--- src/rtl/pulse_accumulator.sv ---
// pulse_accumulator: counts p_in events (level or rising-edge mode), wraps at
// PERIOD with a one-cycle tc strobe, and raises a sticky irq plus a missed
// flag for terminal counts that arrive while irq is still pending.
// Optional capture register enabled by `define PULSE_ACCUMULATOR_CAPTURE_EN.
module pulse_accumulator #(
  parameter int unsigned WIDTH     = 16,
  parameter int unsigned PERIOD    = 16'hFFFF,
  parameter int unsigned EDGE_MODE = 0
) (
  input  logic             clock,
  input  logic             reset_n,
  input  logic             p_in,
  input  logic             enable,
  input  logic             load,
  input  logic             irq_ack,
`ifdef PULSE_ACCUMULATOR_CAPTURE_EN
  input  logic             capture,
  output logic [WIDTH-1:0] captured,
`endif
  output logic [WIDTH-1:0] count,
  output logic             tc,
  output logic             irq,
  output logic             missed
);

  localparam logic [WIDTH-1:0] PERIOD_W = WIDTH'(PERIOD);

  typedef enum logic {
    IDLE = 1'b0,
    PEND = 1'b1
  } irq_state_e;

  logic             p_prev_q, p_prev_d;
  logic [WIDTH-1:0] count_q, count_d;
  logic             tc_q, tc_d;
  logic             missed_q, missed_d;
  irq_state_e       state_q, state_d;
  logic             ev;
  logic             wrap;

  // Event detect; edge history follows p_in every cycle regardless of enable/load.
  always_comb begin
    p_prev_d = p_in;
    if (EDGE_MODE != 0) begin
      ev = p_in & ~p_prev_q & enable;
    end else begin
      ev = p_in & enable;
    end
  end

  // Counter next state: load has priority over events; wrap at PERIOD.
  always_comb begin
    count_d = count_q;
    wrap    = 1'b0;
    if (load) begin
      count_d = '0;
    end else if (ev) begin
      if (count_q == PERIOD_W) begin
        count_d = '0;
        wrap    = 1'b1;
      end else begin
        count_d = count_q + WIDTH'(1);
      end
    end
    tc_d = wrap;
  end

  // IRQ FSM: a wrap coinciding with an ack re-arms the request and clears missed.
  always_comb begin
    state_d  = state_q;
    missed_d = missed_q;
    case (state_q)
      IDLE: begin
        if (wrap) begin
          state_d = PEND;
        end
      end
      PEND: begin
        if (wrap && !irq_ack) begin
          missed_d = 1'b1;
        end else if (irq_ack && !wrap) begin
          state_d  = IDLE;
          missed_d = 1'b0;
        end else if (irq_ack && wrap) begin
          missed_d = 1'b0;
        end
      end
      default: begin
        state_d  = IDLE;
        missed_d = 1'b0;
      end
    endcase
  end

  // State registers.
  always_ff @(posedge clock or negedge reset_n) begin
    if (!reset_n) begin
      p_prev_q <= 1'b0;
      count_q  <= '0;
      tc_q     <= 1'b0;
      missed_q <= 1'b0;
      state_q  <= IDLE;
    end else begin
      p_prev_q <= p_prev_d;
      count_q  <= count_d;
      tc_q     <= tc_d;
      missed_q <= missed_d;
      state_q  <= state_d;
    end
  end

  assign count  = count_q;
  assign tc     = tc_q;
  assign irq    = (state_q == PEND);
  assign missed = missed_q;

`ifdef PULSE_ACCUMULATOR_CAPTURE_EN
  logic [WIDTH-1:0] captured_q, captured_d;

  // Capture samples the count as it stood before this edge's update.
  always_comb begin
    captured_d = captured_q;
    if (capture) begin
      captured_d = count_q;
    end
  end

  // Capture register.
  always_ff @(posedge clock or negedge reset_n) begin
    if (!reset_n) begin
      captured_q <= '0;
    end else begin
      captured_q <= captured_d;
    end
  end

  assign captured = captured_q;
`endif

endmodule

--- config.mk ---
export PLATFORM = ihp-sg13g2
export DESIGN_NAME = pulse_accumulator
export DESIGN_NICKNAME = d
export VERILOG_FILES = /design/src/rtl/pulse_accumulator.sv
export SDC_FILE = /design/constraint.sdc
export NUM_CORES = 1
export LEC_CHECK = 0
export BUFFER_PORTS_ARGS = -buffer_cell sg13g2_buf_2
export CORE_UTILIZATION = 35
export CTS_BUF_LIST = sg13g2_buf_4 sg13g2_buf_8
export DETAILED_ROUTE_END_ITERATION = 10
export PLACE_DENSITY_LB_ADDON = 0.3
export SYNTH_ARGS = -nofsm -noshare
export SYNTH_HDL_FRONTEND = slang
export SYNTH_SLANG_ARGS = --single-unit
export TNS_END_PERCENT = 100
--- constraint.sdc ---
create_clock -name clock -period 1.3 [get_ports clock]
set_input_delay 0.13 -clock clock [delete_from_list [all_inputs] [get_ports clock]]
set_output_delay 0.13 -clock clock [all_outputs]
set_load 0.02 [all_outputs]
--- ihp-sg13g2_excerpts/config.mk ---
# Some lines of ihp-sg13g2/config.mk
# The design's config.mk overrides what is set with ?=.
export DONT_USE_CELLS += \
sg13g2_lgcp_1 \
sg13g2_sighold \
sg13g2_slgcp_1 \
sg13g2_dfrbp_2
export IO_PLACER_V ?= Metal2
export IO_PLACER_H ?= Metal3
export MIN_ROUTING_LAYER    ?= Metal2
export MAX_ROUTING_LAYER    ?= Metal5
--- ihp-sg13g2_excerpts/tech.lef ---
# Some lines of ihp-sg13g2/lef/sg13g2_tech.lef
LAYER Metal2
  TYPE ROUTING ;
  DIRECTION VERTICAL ;
  PITCH 0.48 ;
  WIDTH 0.20 ;
END Metal2
LAYER Metal3
  TYPE ROUTING ;
  DIRECTION HORIZONTAL ;
  PITCH 0.42 ;
  WIDTH 0.20 ;
END Metal3
LAYER Metal4
  TYPE ROUTING ;
  DIRECTION VERTICAL ;
  PITCH 0.48 ;
  WIDTH 0.20 ;
END Metal4
LAYER Metal5
  TYPE ROUTING ;
  DIRECTION HORIZONTAL ;
  PITCH 0.42 ;
  WIDTH 0.20 ;
END Metal5
# Some lines of ihp-sg13g2/lef/sg13g2_stdcell.lef
SITE CoreSite
  CLASS CORE ;
  SIZE 0.48 BY 3.78 ;
END CoreSite
--- ihp-sg13g2_excerpts/setRC.tcl ---
# Some lines of ihp-sg13g2/setRC.tcl
# Resistance in kohm and capacitance in pF, per um of wire. Final timing uses extracted values instead.
set_layer_rc -layer Metal2 -resistance 2.53519E-03 -capacitance 1.69121E-04
set_layer_rc -layer Metal3 -resistance 1.54329E-03 -capacitance 1.82832E-04
set_layer_rc -layer Metal4 -resistance 6.31424E-04 -capacitance 1.66454E-04
set_layer_rc -layer Metal5 -resistance 6.84051E-04 -capacitance 8.57431E-05
set_wire_rc -signal -resistance 2.07259E-03 -capacitance 1.73072E-04
set_wire_rc -clock -resistance 2.48603E-03 -capacitance 1.44812E-04
--- ihp-sg13g2_excerpts/cells.lib ---
/* Parts of the Liberty data used for synthesis and timing (excerpt, values as in the source). It
   holds, for a selection of cell families, the type with the most instances after synthesis of run
   1. Some cells of the worst setup path after synthesis of run 1 are included. Some of that path's
   arcs have their delay table, with only the index points near the path's slews and loads.
   Everything else is left out. */
/* ihp-sg13g2/lib/sg13g2_stdcell_typ_1p20V_25C.lib */
library (sg13g2_stdcell_typ_1p20V_25C) {
  delay_model : table_lookup;
  capacitive_load_unit (1,pf);
  leakage_power_unit : "1pW";
  time_unit : "1ns";
  voltage_unit : "1V";
  input_threshold_pct_fall : 50;
  input_threshold_pct_rise : 50;
  nom_temperature : 25;
  nom_voltage : 1.2;
  output_threshold_pct_fall : 50;
  output_threshold_pct_rise : 50;
  slew_lower_threshold_pct_fall : 20;
  slew_lower_threshold_pct_rise : 20;
  slew_upper_threshold_pct_fall : 80;
  slew_upper_threshold_pct_rise : 80;
  operating_conditions (sg13g2_stdcell_typ_1p20V_25C) {
    process : 1;
    temperature : 25;
    voltage : 1.2;
  }
  lu_table_template (TIMING_DELAY_7x7ds1) {
    variable_1 : input_net_transition;
    variable_2 : total_output_net_capacitance;
  }
  cell (sg13g2_a21oi_1) {
    area : 9.072;
    pin (Y) {
      direction : "output";
      function : "!((A1*A2)+B1)";
      timing () {
        related_pin : "A2";
        timing_sense : negative_unate;
        timing_type : combinational;
        cell_rise (TIMING_DELAY_7x7ds1) {
          index_1 ("0.0186, 0.0966");
          index_2 ("0.001, 0.0234, 0.039");
          values ( \
            "0.0549455, 0.186451, 0.276798", \
            "0.0831245, 0.219637, 0.310125" \
          );
        }
      }
    }
    pin (A1) {
      direction : "input";
      capacitance : 0.00301392;
      rise_capacitance : 0.00298592;
      fall_capacitance : 0.00304192;
    }
    pin (A2) {
      direction : "input";
      capacitance : 0.00304949;
      rise_capacitance : 0.00309582;
      fall_capacitance : 0.00300316;
    }
    pin (B1) {
      direction : "input";
      capacitance : 0.00287829;
      rise_capacitance : 0.0029488;
      fall_capacitance : 0.00280779;
    }
  }
  cell (sg13g2_and4_1) {
    area : 14.5152;
    pin (X) {
      direction : "output";
      function : "(A*B*C*D)";
      timing () {
        related_pin : "B";
        timing_sense : positive_unate;
        timing_type : combinational;
        cell_rise (TIMING_DELAY_7x7ds1) {
          index_1 ("0.0966, 0.174, 0.3294");
          index_2 ("0.001, 0.0234");
          values ( \
            "0.157046, 0.240545", \
            "0.18056, 0.26552", \
            "0.217087, 0.304998" \
          );
        }
      }
    }
    pin (A) {
      direction : "input";
      capacitance : 0.00236977;
      rise_capacitance : 0.0023564;
      fall_capacitance : 0.00238314;
    }
    pin (B) {
      direction : "input";
      capacitance : 0.00249579;
      rise_capacitance : 0.00253026;
      fall_capacitance : 0.00246131;
    }
    pin (C) {
      direction : "input";
      capacitance : 0.00249119;
      rise_capacitance : 0.00253497;
      fall_capacitance : 0.00244741;
    }
    pin (D) {
      direction : "input";
      capacitance : 0.00249915;
      rise_capacitance : 0.00255237;
      fall_capacitance : 0.00244592;
    }
  }
  cell (sg13g2_buf_4) {
    area : 14.5152;
    pin (X) {
      direction : "output";
      function : "A";
      timing () {
        related_pin : "A";
        timing_sense : positive_unate;
        timing_type : combinational;
        cell_fall (TIMING_DELAY_7x7ds1) {
          index_1 ("0.0186, 0.0966, 0.174");
          index_2 ("0.001, 0.0936");
          values ( \
            "0.0624446, 0.126646", \
            "0.0998451, 0.165055", \
            "0.124525, 0.191821" \
          );
        }
      }
    }
    pin (A) {
      direction : "input";
      capacitance : 0.00370215;
      rise_capacitance : 0.0038592;
      fall_capacitance : 0.00354511;
    }
  }
  cell (sg13g2_dfrbpq_1) {
    area : 48.9888;
    cell_leakage_power : 510.516;
    pin (Q) {
      direction : "output";
      function : "IQ";
    }
    pin (CLK) {
      direction : "input";
      capacitance : 0.00276968;
      rise_capacitance : 0.00296935;
      fall_capacitance : 0.00253673;
    }
    pin (D) {
      direction : "input";
      capacitance : 0.00141962;
      rise_capacitance : 0.00140953;
      fall_capacitance : 0.00142972;
    }
    pin (RESET_B) {
      direction : "input";
      capacitance : 0.00508666;
      rise_capacitance : 0.00509659;
      fall_capacitance : 0.00507838;
    }
    ff (IQ,IQN) {
      clear : "RESET_B'";
      clocked_on : "CLK";
      next_state : "D";
    }
  }
  cell (sg13g2_nand3_1) {
    area : 9.072;
    pin (Y) {
      direction : "output";
      function : "!(A*B*C)";
      timing () {
        related_pin : "A";
        timing_sense : negative_unate;
        timing_type : combinational;
        cell_fall (TIMING_DELAY_7x7ds1) {
          index_1 ("0.0186, 0.0966");
          index_2 ("0.001, 0.0234, 0.039");
          values ( \
            "0.0439296, 0.180243, 0.273306", \
            "0.0694206, 0.217081, 0.310674" \
          );
        }
      }
    }
    pin (A) {
      direction : "input";
      capacitance : 0.00287977;
      rise_capacitance : 0.00291574;
      fall_capacitance : 0.0028438;
    }
    pin (B) {
      direction : "input";
      capacitance : 0.00300949;
      rise_capacitance : 0.00311491;
      fall_capacitance : 0.00290407;
    }
    pin (C) {
      direction : "input";
      capacitance : 0.00297917;
      rise_capacitance : 0.00310025;
      fall_capacitance : 0.00285809;
    }
  }
  cell (sg13g2_nor2_1) {
    area : 7.2576;
    cell_leakage_power : 82.9235;
    pin (Y) {
      direction : "output";
      function : "!(A+B)";
    }
    pin (A) {
      direction : "input";
      capacitance : 0.00304068;
      rise_capacitance : 0.00301218;
      fall_capacitance : 0.00306918;
    }
    pin (B) {
      direction : "input";
      capacitance : 0.00291906;
      rise_capacitance : 0.00299277;
      fall_capacitance : 0.00284534;
    }
  }
  cell (sg13g2_o21ai_1) {
    area : 9.072;
    cell_leakage_power : 126.64;
    pin (Y) {
      direction : "output";
      function : "!((A1+A2)*B1)";
    }
    pin (A1) {
      direction : "input";
      capacitance : 0.00337155;
      rise_capacitance : 0.00346418;
      fall_capacitance : 0.00327892;
    }
    pin (A2) {
      direction : "input";
      capacitance : 0.0033406;
      rise_capacitance : 0.00352754;
      fall_capacitance : 0.00315366;
    }
    pin (B1) {
      direction : "input";
      capacitance : 0.00320963;
      rise_capacitance : 0.00329962;
      fall_capacitance : 0.00311964;
    }
  }
  cell (sg13g2_or3_1) {
    area : 12.7008;
    pin (X) {
      direction : "output";
      function : "(A+B+C)";
      timing () {
        related_pin : "C";
        timing_sense : positive_unate;
        timing_type : combinational;
        cell_fall (TIMING_DELAY_7x7ds1) {
          index_1 ("0.0186, 0.0966");
          index_2 ("0.001, 0.0234, 0.039");
          values ( \
            "0.11264, 0.18736, 0.225768", \
            "0.141305, 0.216676, 0.254781" \
          );
        }
      }
    }
    pin (A) {
      direction : "input";
      capacitance : 0.00259423;
      rise_capacitance : 0.00260481;
      fall_capacitance : 0.00258366;
    }
    pin (B) {
      direction : "input";
      capacitance : 0.00252763;
      rise_capacitance : 0.00256438;
      fall_capacitance : 0.00249088;
    }
    pin (C) {
      direction : "input";
      capacitance : 0.00240308;
      rise_capacitance : 0.00249939;
      fall_capacitance : 0.00230678;
    }
  }
  cell (sg13g2_xor2_1) {
    area : 14.5152;
    cell_leakage_power : 184.817;
    pin (X) {
      direction : "output";
      function : "(A^B)";
    }
    pin (A) {
      direction : "input";
      capacitance : 0.00574527;
      rise_capacitance : 0.00581365;
      fall_capacitance : 0.00567688;
    }
    pin (B) {
      direction : "input";
      capacitance : 0.00513561;
      rise_capacitance : 0.00521677;
      fall_capacitance : 0.00505445;
    }
  }
}
## Word level (Yosys, flattened, before mapping)

Cells that the tools add are included.

| cells by class | value |
|---|---|
| $add $sub $neg | 1 |
| mux-type cells | 13 |
| reduce and logical (&&, ||, !) cells | 8 |
| bitwise logic cells | 2 |
| equal/unequal tests | 1 |

Operators with widths:

| operator | number |
|---|---|
| $mux 16 | 3 |
| $add 16x1->16 const B | 1 |
| $eq 16x16->1 const B | 1 |
| $mux 1 | 9 |
| $logic_and 1x1->1 | 3 |
| $reduce_bool 3->1 | 1 |
| $logic_not 1->1 | 2 |
| $pmux 1 s2 | 1 |
| $reduce_and 2->1 | 1 |
| $reduce_bool 2->1 | 1 |
| $and 1x1->1 | 1 |
| $not 1->1 | 1 |

| storage, ports and cells | value |
|---|---|
| bits in registers | 19 |

## Logic depth before layout (Yosys ltp)

Gate-level depths: netlist of run 1.

| logic depth | value |
|---|---|
| word-level depth | 9 |
| depth in mapped cells | 6 |

## Least setup slack after synthesis of run 1

No wires, ideal clock.

| timing path | value |
|---|---|
| kind | register -> register |
| start | register count_q[0] (netlist: count[0]) |
| end | register count_q[9] (netlist: count[9]) |
| path slack | 0.253 ns |
| stages on the path, launching flop included | 7 |
| path buffers | 2 |
| arrival | 0.921 ns |
| setup time | 0.126 ns |
| path through | dfrbpq_1 -> and4_1 -> buf_8 -> nand3_1 -> buf_4 -> or3_1 -> a21oi_1 |

| between the ends | value |
|---|---|
| longest elaborated chain between the ends | 4 |
| elaborated cells on any way between the ends | 5 |

Ends and longest elaborated chain:

| what | line | RTL |
|---|---|---|
| start, declared | 34 | `logic [WIDTH-1:0] count_q, count_d;` |
| start signal, assigned | 105 | `count_q <= count_d;` |
| $add 16x1->16 / $eq 16x16->1 (equally long branches) | 62, 58 |  |
| $mux 16 * | 58 | `if (count_q == PERIOD_W) begin` |
| $mux 16 * | 57 | `end else if (ev) begin` |
| $mux 16 * | 55 | `if (load) begin` |

Mark *: on every way between the ends. The rest lies on a longest branch, timed or not. The select of a mux whose other input is x is not followed.
A chain may end at the register's enable or synchronous reset.

## Worst setup path after layout of run 1

| timing path | value |
|---|---|
| start | register count_q[2] (netlist: count[2]) |
| end | register count_q[11] (netlist: count[11]) |

The elaborated chain is that of the path after synthesis.

## Cells and area after synthesis of run 1, for the excerpt's cell types

Instances and area:

| cell | number | area of all instances (um2) |
|---|---|---|
| dfrbpq_1 | 19 | 930.8 |
| nor2_1 | 10 | 72.6 |
| o21ai_1 | 8 | 72.6 |
| xor2_1 | 6 | 87.1 |
| a21oi_1 | 6 | 54.4 |
| nand3_1 | 6 | 54.4 |
| and4_1 | 3 | 43.5 |
| or3_1 | 3 | 38.1 |
| buf_4 | 1 | 14.5 |
| other types (13) | 30 | 308.4 |
| total | 92 | 1676.5 |

## Worst setup path after synthesis of run 1, arc by arc

No wires, ideal clock.

| start of the path | value |
|---|---|
| kind | register -> register |
| clock arrival at the launching flip-flop | 0.0000 ns |

Arcs:

| cell | arc | edges | slew at the input (ns) | fanout | output load (pF) | arc delay (ns) | output arrival (ns) |
|---|---|---|---|---|---|---|---|
| dfrbpq_1 | CLK->Q | rise->rise | 0.0000 | 4 | 0.0313 | 0.2343 | 0.2343 |
| and4_1 | B->X | rise->rise | 0.1346 | 1 | 0.0087 | 0.1976 | 0.4318 |
| buf_8 | A->X | rise->rise | 0.0619 | 7 | 0.0230 | 0.0855 | 0.5174 |
| nand3_1 | A->Y | rise->fall | 0.0269 | 3 | 0.0084 | 0.0924 | 0.6097 |
| buf_4 | A->X | fall->fall | 0.0958 | 10 | 0.0312 | 0.1207 | 0.7304 |
| or3_1 | C->X | fall->fall | 0.0404 | 1 | 0.0030 | 0.1274 | 0.8578 |
| a21oi_1 | A2->Y | fall->rise | 0.0351 | 1 | 0.0014 | 0.0633 | 0.9212 |

| end of the path | value |
|---|---|
| arrival | 0.9212 ns |
| data required time | 1.1744 ns |
| path slack | 0.2533 ns |

==> report_table.html, run 1 <==
<table>
<tr><th>Metric</th><th>Value</th></tr>
<tr><th colspan="2">Timing</th></tr>
<tr><td>Setup repair after global routing missed its margin</td><td>no</td></tr>
<tr><td>Setup_tns</td><td>0 ps</td></tr>
<tr><td>Post-route clock period utilization</td><td>0.892</td></tr>
<tr><td>Minimum clock period after layout</td><td>1160 ps</td></tr>
<tr><td>Slew HR</td><td>0.913</td></tr>
<tr><td>Min Hold Slack</td><td>100 ps</td></tr>
<tr><td>Slew of the pin with the lowest slew margin</td><td>219 ps</td></tr>
<tr><td>Final hold violation count</td><td>0</td></tr>
<tr><td>Final worst setup slack</td><td>140 ps</td></tr>
<tr><td>Worst setup skew after layout</td><td>2.12 ps</td></tr>
<tr><td>Number of max-fanout violations in the final report</td><td>0</td></tr>
<tr><td>Final setup violation count</td><td>0</td></tr>
<tr><td>Max Freq</td><td>862 MHz</td></tr>
<tr><td>Max-slew violation total from the final report</td><td>0</td></tr>
<tr><th colspan="2">Global routing</th></tr>
<tr><td>Global-route wire length before repair</td><td>4590 microns</td></tr>
<tr><td>Vias in the first global route</td><td>between 700 and 800</td></tr>
<tr><td>Overall track demand over capacity in global routing</td><td>0.0392</td></tr>
<tr><td>Number of antenna violations at the first check in global routing</td><td>0</td></tr>
<tr><td>Remaining global-route overflow</td><td>0</td></tr>
<tr><td>Pin count of the biggest net entering global routing</td><td>9</td></tr>
<tr><th colspan="2">Cells and area</th></tr>
<tr><td>Area Overhead vs Synth</td><td>17.2%</td></tr>
<tr><td>Non-filler cells in the finished layout</td><td>124</td></tr>
<tr><td>Final instance area</td><td>approximately 2000 sq um</td></tr>
<tr><td>Final antenna diode count</td><td>0</td></tr>
<tr><td>Layout Nets</td><td>131</td></tr>
<tr><td>Share of cells above drive strength 1</td><td>0.258</td></tr>
<tr><th colspan="2">Floorplanning</th></tr>
<tr><td>Initial core utilization</td><td>0.380</td></tr>
<tr><td>Die height</td><td>about 100 microns</td></tr>
<tr><td>Core Footprint</td><td>between 4000 and 5000 sq um</td></tr>
<tr><td>Well Taps</td><td>0</td></tr>
<tr><td>Io pins</td><td>25</td></tr>
<tr><td>Width of the die</td><td>104 microns</td></tr>
<tr><td>Total number of placement rows</td><td>17</td></tr>
<tr><td>Die Area</td><td>10900 sq um</td></tr>
<tr><th colspan="2">Place</th></tr>
<tr><td>Port bufs</td><td>24</td></tr>
<tr><td>DP Worst Slack</td><td>137 ps</td></tr>
<tr><td>Number of instances in the placed design</td><td>118</td></tr>
<tr><td>Dpl hpwl</td><td>between 2000 and 2500 microns</td></tr>
<tr><td>Placed cell areas</td><td>1890 sq um</td></tr>
<tr><td>Weighted congestion at the end of routability-driven global placement</td><td>0.477</td></tr>
<tr><th colspan="2">Clocking</th></tr>
<tr><td>Number of clock sinks seen by CTS</td><td>19</td></tr>
<tr><td>H-tree depth</td><td>2</td></tr>
<tr><td>Clock transition at the registers of the reported paths</td><td>40 ps</td></tr>
<tr><td>Quantity of gates resized following cts</td><td>0</td></tr>
<tr><td>Post-CTS setup buffers</td><td>0</td></tr>
<tr><td>Cell chosen for the clock root</td><td>sg13g2_buf_4</td></tr>
<tr><td>CTS tree</td><td>done</td></tr>
<tr><td>Skew-Pair Late Insertion Delay</td><td>180 ps</td></tr>
<tr><td>Hold_buf cts</td><td>0</td></tr>
<tr><td>Number of buffers created by CTS</td><td>5</td></tr>
<tr><td>Clock Path Buffers</td><td>2</td></tr>
<tr><th colspan="2">Critical path</th></tr>
<tr><td>Crit path capture type</td><td>register</td></tr>
<tr><td>Worst setup startpoint</td><td>count[2]</td></tr>
<tr><td>Max FO, Critical Path</td><td>7</td></tr>
<tr><td>CP Data Required Time</td><td>1360 ps</td></tr>
<tr><td>Max incr delay on CP</td><td>230 ps</td></tr>
<tr><td>Arrival time at the worst endpoint</td><td>1220 ps</td></tr>
<tr><td>Critical path start-end classification</td><td>register to register</td></tr>
<tr><td>Cell with the biggest individual delay on the critical path</td><td>sg13g2_dfrbpq_1</td></tr>
<tr><td>FF-to-FF Start</td><td>count[2]</td></tr>
<tr><td>Kind of launch point of the worst setup path</td><td>register</td></tr>
<tr><td>List of cells traversed by the critical path</td><td>and4_2, nand3_1, buf_2, or3_1, a21oi_1</td></tr>
<tr><th colspan="2">Logic synthesis</th></tr>
<tr><td>Most common flop cell mapped by yosys</td><td>sg13g2_dfrbpq_1</td></tr>
<tr><td>Simple-gate portion of the synthesized area</td><td>0.233</td></tr>
<tr><td>Cells after synthesis</td><td>slightly above 90</td></tr>
<tr><td>Cell accounting for the most synthesized area</td><td>sg13g2_dfrbpq_1</td></tr>
<tr><td>Number of distinct library cell variants in the gate-level netlist after synthesis</td><td>22</td></tr>
<tr><td>Share of the synthesized area in the top cell type</td><td>0.555</td></tr>
<tr><td>Synthesized flop and latch total</td><td>19</td></tr>
<tr><td>Synthesized netlist net count</td><td>98</td></tr>
<tr><td>Fraction of synthesized area in multiplexers</td><td>0.0108</td></tr>
<tr><td>Sequential-to-total area share from yosys stat</td><td>0.555</td></tr>
<tr><td>Synthesized-area fraction occupied by xor and xnor cells</td><td>0.0779</td></tr>
<tr><td>Post-synthesis compound-gate area fraction</td><td>0.0758</td></tr>
<tr><td>Post-synthesis average cell area</td><td>around 18 sq um</td></tr>
<tr><td>Combinational family with the most area after synthesis</td><td>simple AND/OR/NAND/NOR gates</td></tr>
<tr><td>Area of the mapped netlist</td><td>1680 sq um</td></tr>
<tr><td>Number of warning messages in the yosys log</td><td>1</td></tr>
<tr><td>Biggest area contributors in the synthesized netlist</td><td>sg13g2_dfrbpq_1 56%, sg13g2_xor2_1 5.2%, sg13g2_nor2_1 4.3%</td></tr>
<tr><th colspan="2">Routing</th></tr>
<tr><td>Remaining antenna violation count after routing</td><td>0</td></tr>
<tr><td>Number of remaining DRC errors</td><td>0</td></tr>
<tr><td>Via-per-instance ratio</td><td>5.74</td></tr>
<tr><td>Sum of Metal3 wire segment lengths after detailed routing</td><td>1110 microns</td></tr>
<tr><td>Length of routed Metal4 wiring</td><td>7 microns</td></tr>
<tr><td>Vias</td><td>712</td></tr>
<tr><td>First-pass iteration count of the detailed router</td><td>4</td></tr>
<tr><td>Number of DRC markers after the initial detailed-route iteration</td><td>26</td></tr>
<tr><td>Total routed wirelength</td><td>2800 microns</td></tr>
<tr><td>Metal2 WL</td><td>1690 microns</td></tr>
<tr><td>Routed length per instance</td><td>around 23 microns</td></tr>
<tr><td>Highest routed metal layer</td><td>Metal4</td></tr>
<tr><th colspan="2">Power</th></tr>
<tr><td>Maximum ir drop on the vdd rail</td><td>0.00354 V</td></tr>
<tr><td>Cell leakage power</td><td>161 nW</td></tr>
<tr><td>Power per cell area</td><td>about 560 nW/um^2</td></tr>
<tr><th colspan="2">Worst hold path</th></tr>
<tr><td>Hold_sp</td><td>irq_ack</td></tr>
<tr><td>Path class of the lowest-slack min-delay path</td><td>primary input to register</td></tr>
<tr><th colspan="2">Status</th></tr>
<tr><td>Status</td><td>finished, final reports clean</td></tr>
<tr><th colspan="2">Job</th></tr>
<tr><td>Max-cap check violation count</td><td>0</td></tr>
</table>
logic make-up after synthesis:
logic type             count (synthesis)
AO/OA/AOI/OAI                         14
XOR/XNOR                               9
buffers and inverters                  9
flip-flops                            19
multiplexers                           1
AND/OR/NAND/NOR                       40
through the flow:
stage          power [W]  utilization
2_1_floorplan   0.000816            -
3_3_place_gp    0.000835        0.428
3_5_place_dp    0.000835        0.428
4_1_cts          0.00110        0.445
5_1_grt          0.00113        0.445
6_report         0.00109        0.445
synth_stat cells (3+ instances only):
cell and instances:
sg13g2_a21oi_1 6, sg13g2_or3_1 3, sg13g2_and4_1 3, sg13g2_o21ai_1 8
sg13g2_inv_1 5, sg13g2_nand4_1 4, sg13g2_xnor2_1 3, sg13g2_xor2_1 6
sg13g2_nor2_1 10, sg13g2_nand2_1 6, sg13g2_nand3_1 6, sg13g2_dfrbpq_1 19
registers in the layout (all words and copies together), names as in the netlist:
register  cells
tc            1
missed        1
count        16
irq           1
cells in the final DEF (no fill, tap or decap):
cell	synthesis	layout
sg13g2_buf_2	0	25
sg13g2_dfrbpq_1	19	19
sg13g2_nor2_1	10	10
sg13g2_o21ai_1	8	8
sg13g2_inv_1	5	6
sg13g2_xor2_1	6	6
sg13g2_nand3_1	6	6
sg13g2_nand2_1	6	6
sg13g2_a21oi_1	6	6
sg13g2_buf_4	1	5
sg13g2_buf_1	2	5
sg13g2_nand4_1	4	4
sg13g2_and4_1	3	3
sg13g2_xnor2_1	3	3
sg13g2_or3_1	3	3
sg13g2_and2_1	2	2
sg13g2_nor2b_1	2	2
sg13g2_and4_2	1	1
sg13g2_or4_1	1	1
sg13g2_or3_2	1	1
sg13g2_and3_1	1	1
sg13g2_mux2_1	1	1
metal layers:
layer	track usage	vias up
Metal1	-	397
Metal2	0.110	313
Metal3	0.0542	2
Metal4	0	0
Metal5	0	-
report_power, final:
group,switching (W),internal (W)
clock,0.000124,0.000143
combinational,0.0000189,0.0000105
sequential,0.00000261,0.000794
total,0.000145,0.000947
final timing paths:
| path | to | slack, ps | cells after the start |
|---|---|---|---|
| worst max-delay path | count[11] | 140 | 5 |
| worst min-delay path | irq | 100 | 2 |
| worst max register to register | count[11] | 140 | 5 |
| worst min register to register | missed | 300 | 2 |
| max in group asynchronous | count[13] | 860 | 2 |
| min in group asynchronous | count[3] | 150 | 1 |
critical path: cells and delay by family, from the launching register on:
family,cells,cell delay [ps]
and+or+nand+nor,3,560
DFF,1,230
AOI/OAI and AO/OA,1,70
buffers and inverters,1,170
area by class of cell:
class                           count  area, sq um
Fill cell                         275         2450
Sequential cell                    19          931
Multi-Input combinational cell     64          666
Timing Repair Buffer               30          263
Clock buffer                        5         72.6
Inverter                            5         27.2
Clock inverter                      1         5.44
Power figures use the tool's default switching activity.
==> run 2, diff against run 1 <==
--- a/config.mk
+++ b/config.mk
@@ -10,6 +10,7 @@
 export CTS_BUF_LIST = sg13g2_buf_4 sg13g2_buf_8
 export DETAILED_ROUTE_END_ITERATION = 10
 export PLACE_DENSITY_LB_ADDON = 0.3
+export RECOVER_POWER = 25
 export SYNTH_ARGS = -nofsm -noshare
 export SYNTH_HDL_FRONTEND = slang
 export SYNTH_SLANG_ARGS = --single-unit
==> run 2 against run 1 <==
Compared with the run above:
- setup slack did not move
- combinational power barely moved
- clock skew did not move
- first-iteration DRC count did not move
- via count did not move
- design area barely moved
- die area did not move
- global-route usage did not move
- flip-flop and latch count did not move
- register-to-register slack barely moved
- wire length barely moved
- largest power group unchanged
- highest routed layer unchanged
==> report_table.html, run 2 (synthesis results as in run 1) <==
<table>
<tr><th>Metric</th><th>Value</th></tr>
<tr><th colspan="2">Status</th></tr>
<tr><td>Status</td><td>finished, final reports clean</td></tr>
<tr><th colspan="2">Critical path</th></tr>
<tr><td>Cell with the biggest individual delay on the critical path</td><td>sg13g2_dfrbpq_1</td></tr>
<tr><td>Max FO, Critical Path</td><td>7 (unchanged)</td></tr>
<tr><td>Arrival time at the worst endpoint</td><td>1220 ps (about the same)</td></tr>
<tr><td>Critical path start-end classification</td><td>register to register</td></tr>
<tr><td>CP Data Required Time</td><td>1360 ps (about the same)</td></tr>
<tr><td>Kind of launch point of the worst setup path</td><td>register</td></tr>
<tr><td>List of cells traversed by the critical path</td><td>and4_2, nand3_1, buf_2, or3_1, a21oi_1</td></tr>
<tr><td>Max incr delay on CP</td><td>230 ps (about the same)</td></tr>
<tr><td>Crit path capture type</td><td>register</td></tr>
<tr><th colspan="2">Clocking</th></tr>
<tr><td>Quantity of gates resized following cts</td><td>0 (unchanged)</td></tr>
<tr><td>Number of clock sinks seen by CTS</td><td>19 (unchanged)</td></tr>
<tr><td>Hold_buf cts</td><td>0 (unchanged)</td></tr>
<tr><td>Number of buffers created by CTS</td><td>5 (unchanged)</td></tr>
<tr><td>CTS tree</td><td>done</td></tr>
<tr><td>H-tree depth</td><td>2 (unchanged)</td></tr>
<tr><td>Clock transition at the registers of the reported paths</td><td>40 ps (about the same)</td></tr>
<tr><td>Clock Path Buffers</td><td>2 (unchanged)</td></tr>
<tr><td>Cell chosen for the clock root</td><td>sg13g2_buf_4</td></tr>
<tr><td>Post-CTS setup buffers</td><td>0 (unchanged)</td></tr>
<tr><td>Skew-Pair Late Insertion Delay</td><td>180 ps (about the same)</td></tr>
<tr><th colspan="2">Timing</th></tr>
<tr><td>Post-route clock period utilization</td><td>0.892 (unchanged)</td></tr>
<tr><td>Slew HR</td><td>0.912 (about the same)</td></tr>
<tr><td>Slew of the pin with the lowest slew margin</td><td>219 ps (+0.111 ps)</td></tr>
<tr><td>Max-slew violation total from the final report</td><td>0 (unchanged)</td></tr>
<tr><td>Max Freq</td><td>862 MHz (unchanged)</td></tr>
<tr><td>Setup repair after global routing missed its margin</td><td>no</td></tr>
<tr><td>Minimum clock period after layout</td><td>1160 ps (unchanged)</td></tr>
<tr><td>Final setup violation count</td><td>0 (unchanged)</td></tr>
<tr><td>Worst setup skew after layout</td><td>2.12 ps (unchanged)</td></tr>
<tr><td>Number of max-fanout violations in the final report</td><td>0 (unchanged)</td></tr>
<tr><td>Final hold violation count</td><td>0 (unchanged)</td></tr>
<tr><td>Setup_tns</td><td>0 ps (unchanged)</td></tr>
<tr><th colspan="2">Floorplanning</th></tr>
<tr><td>Core Footprint</td><td>4410 sq um (unchanged)</td></tr>
<tr><td>Die Area</td><td>10900 sq um (unchanged)</td></tr>
<tr><td>Die height</td><td>104 microns (unchanged)</td></tr>
<tr><td>Width of the die</td><td>104 microns (unchanged)</td></tr>
<tr><td>Total number of placement rows</td><td>17 (unchanged)</td></tr>
<tr><td>Initial core utilization</td><td>0.380 (unchanged)</td></tr>
<tr><td>Io pins</td><td>25 (unchanged)</td></tr>
<tr><td>Well Taps</td><td>0 (unchanged)</td></tr>
<tr><th colspan="2">Routing</th></tr>
<tr><td>Remaining antenna violation count after routing</td><td>0 (unchanged)</td></tr>
<tr><td>Metal2 WL</td><td>1690 microns (about the same)</td></tr>
<tr><td>Number of remaining DRC errors</td><td>0 (unchanged)</td></tr>
<tr><td>Total routed wirelength</td><td>2800 microns (about the same)</td></tr>
<tr><td>First-pass iteration count of the detailed router</td><td>4 (unchanged)</td></tr>
<tr><td>Number of DRC markers after the initial detailed-route iteration</td><td>26 (unchanged)</td></tr>
<tr><td>Vias</td><td>712 (unchanged)</td></tr>
<tr><td>Length of routed Metal4 wiring</td><td>7 microns (unchanged)</td></tr>
<tr><td>Sum of Metal3 wire segment lengths after detailed routing</td><td>1100 microns (about the same)</td></tr>
<tr><td>Routed length per instance</td><td>22.6 microns (about the same)</td></tr>
<tr><td>Via-per-instance ratio</td><td>5.74 (unchanged)</td></tr>
<tr><th colspan="2">Place</th></tr>
<tr><td>Weighted congestion at the end of routability-driven global placement</td><td>0.477 (unchanged)</td></tr>
<tr><td>Placed cell areas</td><td>1890 sq um (unchanged)</td></tr>
<tr><td>Port bufs</td><td>24 (unchanged)</td></tr>
<tr><td>Dpl hpwl</td><td>2280 microns (unchanged)</td></tr>
<tr><th colspan="2">Cells and area</th></tr>
<tr><td>Final antenna diode count</td><td>0 (unchanged)</td></tr>
<tr><td>Share of cells above drive strength 1</td><td>0.250 (-0.00806)</td></tr>
<tr><td>Commonest non-fill, non-tap cells in the layout</td><td>24 x sg13g2_buf_2, 19 x sg13g2_dfrbpq_1, 10 x sg13g2_nor2_1</td></tr>
<tr><td>Most frequent standard cell in the layout excluding fill and tap cells</td><td>sg13g2_buf_2</td></tr>
<tr><td>Final instance area</td><td>1960 sq um (about the same)</td></tr>
<tr><td>Area Overhead vs Synth</td><td>17.1% (about the same)</td></tr>
<tr><td>Layout Nets</td><td>131 (unchanged)</td></tr>
<tr><td>Max reg flops</td><td>16 (unchanged)</td></tr>
<tr><th colspan="2">Power</th></tr>
<tr><td>Maximum ir drop on the vdd rail</td><td>0.00354 V (unchanged)</td></tr>
<tr><td>Power Total</td><td>0.00109 W (about the same)</td></tr>
<tr><td>Power per cell area</td><td>557 nW/um^2 (about the same)</td></tr>
<tr><td>Cell leakage power</td><td>161 nW (about the same)</td></tr>
<tr><th colspan="2">Job</th></tr>
<tr><td>Max-cap check violation count</td><td>0 (unchanged)</td></tr>
<tr><th colspan="2">Global routing</th></tr>
<tr><td>Vias in the first global route</td><td>722 (unchanged)</td></tr>
<tr><td>Pin count of the biggest net entering global routing</td><td>9 (unchanged)</td></tr>
<tr><td>Remaining global-route overflow</td><td>0 (unchanged)</td></tr>
<tr><td>Global-route wire length before repair</td><td>4590 microns (unchanged)</td></tr>
<tr><td>Number of antenna violations at the first check in global routing</td><td>0 (unchanged)</td></tr>
<tr><td>Overall track demand over capacity in global routing</td><td>0.0392 (unchanged)</td></tr>
<tr><th colspan="2">Worst hold path</th></tr>
<tr><td>Path class of the lowest-slack min-delay path</td><td>primary input to register</td></tr>
</table>
[run 2: changes by cell type in the layout (fill, tap and decap cells not counted)]
cell,change
sg13g2_buf_1,+1
sg13g2_buf_2,-1
[run 2: path summary, 6_finish.rpt]
kind	start	to	slack [ps]	cells after the start
max in group asynchronous	reset_n	count[14]	810	2
hold reg to reg	missed	missed	300	2
setup / recovery	count[2]	count[11]	140	5
min in group asynchronous	reset_n	count[3]	200	1
hold / removal	irq_ack	irq	100	2
setup reg to reg	count[2]	count[11]	140	5
[run 2: report_power, final]
| group | total, W | internal, W | switching (W) |
|---|---|---|---|
| Sequential | 0.000796 | 0.000794 | 0.00000261 |
| Combinational | 0.0000291 | 0.0000102 | 0.0000189 |
| Clock | 0.000267 | 0.000143 | 0.000124 |
| Total | 0.00109 | 0.000947 | 0.000145 |
[run 2: area by class of cell]
| class | instances | area [sq um] |
|---|---|---|
| clock buffers | 5 | 72.6 |
| clock inverters | 1 | 5.44 |
| fillers | 276 | 2450 |
| inverters | 5 | 27.2 |
| multi-input cells | 64 | 666 |
| flip-flops and latches | 19 | 931 |
| repair buffers | 30 | 261 |
[run 2: through the flow]
step                      utilization  hold WS, ps  setup slack, ps  cells
after floorplan                     -          211              253     92
after global placement          0.428          285              185    118
after detailed placement        0.428          288              137    118
after CTS                       0.445         95.3              128    124
after global routing            0.445         97.8             43.5    124
final                           0.445          100              140    124
[run 2: worst max-delay path, delay by kind of cell, from the launching register on]
kind                   cells  cell delay [ps]
AOI/OAI and AO/OA          1               70
buffers and inverters      1              170
and+or+nand+nor            3              560
DFF                        1              230
[run 2: routing by layer]
layer | GRT usage | up-vias | share of wire
Metal1 | - | 397 | -
Metal2 | 0.110 | 313 | 0.60
Metal3 | 0.0542 | 2 | 0.39
Metal4 | 0 | 0 | 0.0025
Metal5 | 0 | - | 0
==> run 3, diff against run 2 <==
--- a/config.mk
+++ b/config.mk
@@ -6,9 +6,10 @@
 export NUM_CORES = 1
 export LEC_CHECK = 0
 export BUFFER_PORTS_ARGS = -buffer_cell sg13g2_buf_2
-export CORE_UTILIZATION = 35
+export CORE_AREA = 18 18 81 84
 export CTS_BUF_LIST = sg13g2_buf_4 sg13g2_buf_8
 export DETAILED_ROUTE_END_ITERATION = 10
+export DIE_AREA = 0 0 99 102
 export PLACE_DENSITY_LB_ADDON = 0.3
 export RECOVER_POWER = 25
 export SYNTH_ARGS = -nofsm -noshare
==> run 3 against run 2 <==
Compared with the run above:
- combinational power up 1%
- wire length up 5.4%
- clock-buffer cell count unchanged
- global-route usage up 0.54 points
- power up 1.1%
- non-clock buffer count up 1
- design area up 0.37%
- sequential power about the same
- register-to-register slack about the same
- die area down 7.0%
- fmax down 1.0%
- clock power up 4%
==> report_table.html, run 3 (synthesis results as in run 1) <==
<table>
<tr><th>Metric</th><th>Value</th></tr>
<tr><th colspan="2">Worst hold path</th></tr>
<tr><td>Path class of the lowest-slack min-delay path</td><td>primary input to register</td></tr>
<tr><td>Min-Delay Path Depth</td><td>2 (unchanged)</td></tr>
<tr><td>Hold path endpoint</td><td>irq</td></tr>
<tr><td>Hold_sp</td><td>irq_ack</td></tr>
<tr><th colspan="2">Critical path</th></tr>
<tr><td>Worst reg-to-reg setup slack</td><td>130 ps (about the same)</td></tr>
<tr><td>FF-to-FF Start</td><td>count[0]</td></tr>
<tr><td>Max incr delay on CP</td><td>250 ps (+20 ps)</td></tr>
<tr><td>Kind of launch point of the worst setup path</td><td>register</td></tr>
<tr><td>Number of buffers and inverters on the critical path</td><td>1 (unchanged)</td></tr>
<tr><td>Top cell family by delay on the critical path</td><td>simple AND/OR/NAND/NOR gates</td></tr>
<tr><td>Cell with the biggest individual delay on the critical path</td><td>sg13g2_and4_2</td></tr>
<tr><td>Number of cells on the worst reg-to-reg path</td><td>5 (unchanged)</td></tr>
<tr><td>Critical path start-end classification</td><td>register to register</td></tr>
<tr><td>Max FO, Critical Path</td><td>8 (+1)</td></tr>
<tr><td>Crit path capture type</td><td>register</td></tr>
<tr><td>Number of cells on the critical path</td><td>5 (unchanged)</td></tr>
<tr><td>List of cells traversed by the critical path</td><td>and4_2, nand3_1, buf_1, or3_1, a21oi_1</td></tr>
<tr><td>Arrival time at the worst endpoint</td><td>1230 ps (about the same)</td></tr>
<tr><td>CP Data Required Time</td><td>1360 ps (about the same)</td></tr>
<tr><td>Reg2Reg Capture Point</td><td>count[11]</td></tr>
<tr><th colspan="2">Global routing</th></tr>
<tr><td>Pin count of the biggest net entering global routing</td><td>9 (unchanged)</td></tr>
<tr><td>Global-route wire length before repair</td><td>4660 microns (+1.4%)</td></tr>
<tr><td>Vias in the first global route</td><td>687 (-4.8%)</td></tr>
<tr><td>Number of antenna violations at the first check in global routing</td><td>0 (unchanged)</td></tr>
<tr><td>Remaining global-route overflow</td><td>0 (unchanged)</td></tr>
<tr><td>Overall track demand over capacity in global routing</td><td>0.0446 (+0.00543)</td></tr>
<tr><th colspan="2">Routing</th></tr>
<tr><td>First-pass iteration count of the detailed router</td><td>4 (unchanged)</td></tr>
<tr><td>Via-per-instance ratio</td><td>5.93 (+3.2%)</td></tr>
<tr><td>Number of remaining DRC errors</td><td>0 (unchanged)</td></tr>
<tr><td>Total routed wirelength</td><td>2950 microns (+5.4%)</td></tr>
<tr><td>Vias</td><td>741 (+4.1%)</td></tr>
<tr><td>Metal2 WL</td><td>1730 microns (+2.1%)</td></tr>
<tr><td>Sum of Metal3 wire segment lengths after detailed routing</td><td>1170 microns (+6.2%)</td></tr>
<tr><td>Number of DRC markers after the initial detailed-route iteration</td><td>63 (+140%)</td></tr>
<tr><td>Length of routed Metal4 wiring</td><td>55 microns (+690%)</td></tr>
<tr><td>Routed length per instance</td><td>23.6 microns (+4.5%)</td></tr>
<tr><td>Remaining antenna violation count after routing</td><td>0 (unchanged)</td></tr>
<tr><th colspan="2">Clocking</th></tr>
<tr><td>Cell chosen for the clock root</td><td>sg13g2_buf_4</td></tr>
<tr><td>Number of clock sinks seen by CTS</td><td>19 (unchanged)</td></tr>
<tr><td>Hold_buf cts</td><td>0 (unchanged)</td></tr>
<tr><td>Clock Path Buffers</td><td>2 (unchanged)</td></tr>
<tr><td>CTS tree</td><td>done</td></tr>
<tr><td>Number of buffers created by CTS</td><td>5 (unchanged)</td></tr>
<tr><td>Skew-Pair Late Insertion Delay</td><td>190 ps (about the same)</td></tr>
<tr><td>H-tree depth</td><td>2 (unchanged)</td></tr>
<tr><td>Clock transition at the registers of the reported paths</td><td>40 ps (about the same)</td></tr>
<tr><th colspan="2">Power</th></tr>
<tr><td>Maximum ir drop on the vdd rail</td><td>0.00334 V (-5.6%)</td></tr>
<tr><td>Cell leakage power</td><td>135 nW (-16%)</td></tr>
<tr><td>Power per cell area</td><td>560 nW/um^2 (+0.70%)</td></tr>
<tr><th colspan="2">Timing</th></tr>
<tr><td>Max Freq</td><td>853 MHz (-1.0%)</td></tr>
<tr><td>Slew HR</td><td>0.913 (about the same)</td></tr>
<tr><td>Worst setup skew after layout</td><td>1.68 ps (-0.444 ps)</td></tr>
<tr><td>Max-slew violation total from the final report</td><td>0 (unchanged)</td></tr>
<tr><td>Minimum clock period after layout</td><td>1170 ps (+12.0 ps)</td></tr>
<tr><td>Final worst setup slack</td><td>128 ps (-12.0 ps)</td></tr>
<tr><td>Slew of the pin with the lowest slew margin</td><td>217 ps (-2.14 ps)</td></tr>
<tr><td>Final setup violation count</td><td>0 (unchanged)</td></tr>
<tr><td>Setup_tns</td><td>0 ps (unchanged)</td></tr>
<tr><td>Final hold violation count</td><td>0 (unchanged)</td></tr>
<tr><td>Number of max-fanout violations in the final report</td><td>0 (unchanged)</td></tr>
<tr><td>Post-route clock period utilization</td><td>0.901 (+0.00925)</td></tr>
<tr><td>Setup repair after global routing missed its margin</td><td>no</td></tr>
<tr><th colspan="2">Place</th></tr>
<tr><td>Placed cell areas</td><td>1880 sq um (-0.48%)</td></tr>
<tr><td>DP Worst Slack</td><td>90.0 ps (-47.5 ps)</td></tr>
<tr><td>Weighted congestion at the end of routability-driven global placement</td><td>0.490 (+2.7%)</td></tr>
<tr><td>Port bufs</td><td>24 (unchanged)</td></tr>
<tr><td>Number of instances in the placed design</td><td>117 (-0.85%)</td></tr>
<tr><td>Dpl hpwl</td><td>2220 microns (-2.6%)</td></tr>
<tr><th colspan="2">Floorplanning</th></tr>
<tr><td>Well Taps</td><td>0 (unchanged)</td></tr>
<tr><td>Total number of placement rows</td><td>17 (unchanged)</td></tr>
<tr><td>Core Footprint</td><td>4010 sq um (-9.1%)</td></tr>
<tr><td>Die Area</td><td>10100 sq um (-7.0%)</td></tr>
<tr><td>Io pins</td><td>25 (unchanged)</td></tr>
<tr><td>Die height</td><td>102 microns (-2.1%)</td></tr>
<tr><td>Width of the die</td><td>99 microns (-5.0%)</td></tr>
<tr><td>Initial core utilization</td><td>0.418 (+0.0380)</td></tr>
<tr><th colspan="2">Cells and area</th></tr>
<tr><td>Area Overhead vs Synth</td><td>17.5%</td></tr>
<tr><td>Layout Nets</td><td>132 (+0.76%)</td></tr>
<tr><td>Final core utilization</td><td>0.491 (+0.0463)</td></tr>
<tr><td>Most frequent standard cell in the layout excluding fill and tap cells</td><td>sg13g2_buf_2</td></tr>
<tr><td>Final antenna diode count</td><td>0 (unchanged)</td></tr>
<tr><td>Commonest non-fill, non-tap cells in the layout</td><td>23 x sg13g2_buf_2, 19 x sg13g2_dfrbpq_1, 10 x sg13g2_nor2_1</td></tr>
<tr><td>Max reg flops</td><td>16 (unchanged)</td></tr>
<tr><td>Final instance area</td><td>1970 sq um (+0.37%)</td></tr>
<tr><td>Share of cells above drive strength 1</td><td>0.248 (-0.00200)</td></tr>
<tr><td>Non-filler cells in the finished layout</td><td>125 (+0.81%)</td></tr>
<tr><td>Fill cell total of the finished layout</td><td>239 (-13%)</td></tr>
<tr><th colspan="2">Job</th></tr>
<tr><td>Max-cap check violation count</td><td>0 (unchanged)</td></tr>
<tr><th colspan="2">Status</th></tr>
<tr><td>Status</td><td>finished, final reports clean</td></tr>
</table>
-- run 3: stage by stage --
step,hold WS (ps),total power (W)
finish,89.5,0.00110
global route,83.5,0.00113
CTS,81.5,0.00111
detailed placement,282,0.000836
global placement,283,0.000835
floorplan,211,0.000816
-- run 3: cell type report --
class                           count  area (sq um)  share of cell area
Timing Repair Buffer               31           267               0.135
Sequential cell                    19           931               0.472
Multi-Input combinational cell     64           668               0.339
Clock inverter                      1          5.44             0.00276
Inverter                            5          27.2              0.0138
Clock buffer                        5          72.6              0.0368
-- run 3: per-layer routing --
metal	global-route usage	share of wire
Metal2	0.125	0.58
Metal4	0	0.019
Metal5	0	0
Metal3	0.0602	0.40
-- run 3: repair_timing --
item	in CTS	in global routing
gates resized for setup	0	1
setup endpoints to repair	0	5
setup buffers	0	2
-- run 3: how the worst max path moves through the flow --
stage | to | slack [ps] | startpoint
CTS | count[11] | 70 | count[0]
finish | count[11] | 130 | count[0]
floorplan | count[9] | 250 | count[0]
global route | count[11] | 20 | count[0]
detailed placement | count[11] | 90 | count[0]
global placement | count[11] | 150 | enable
-- run 3: where the power goes --
group,total (W),internal [W],switching [W]
combinational,0.0000295,0.0000102,0.0000193
sequential,0.000796,0.000793,0.00000239
clock,0.000279,0.000144,0.000135
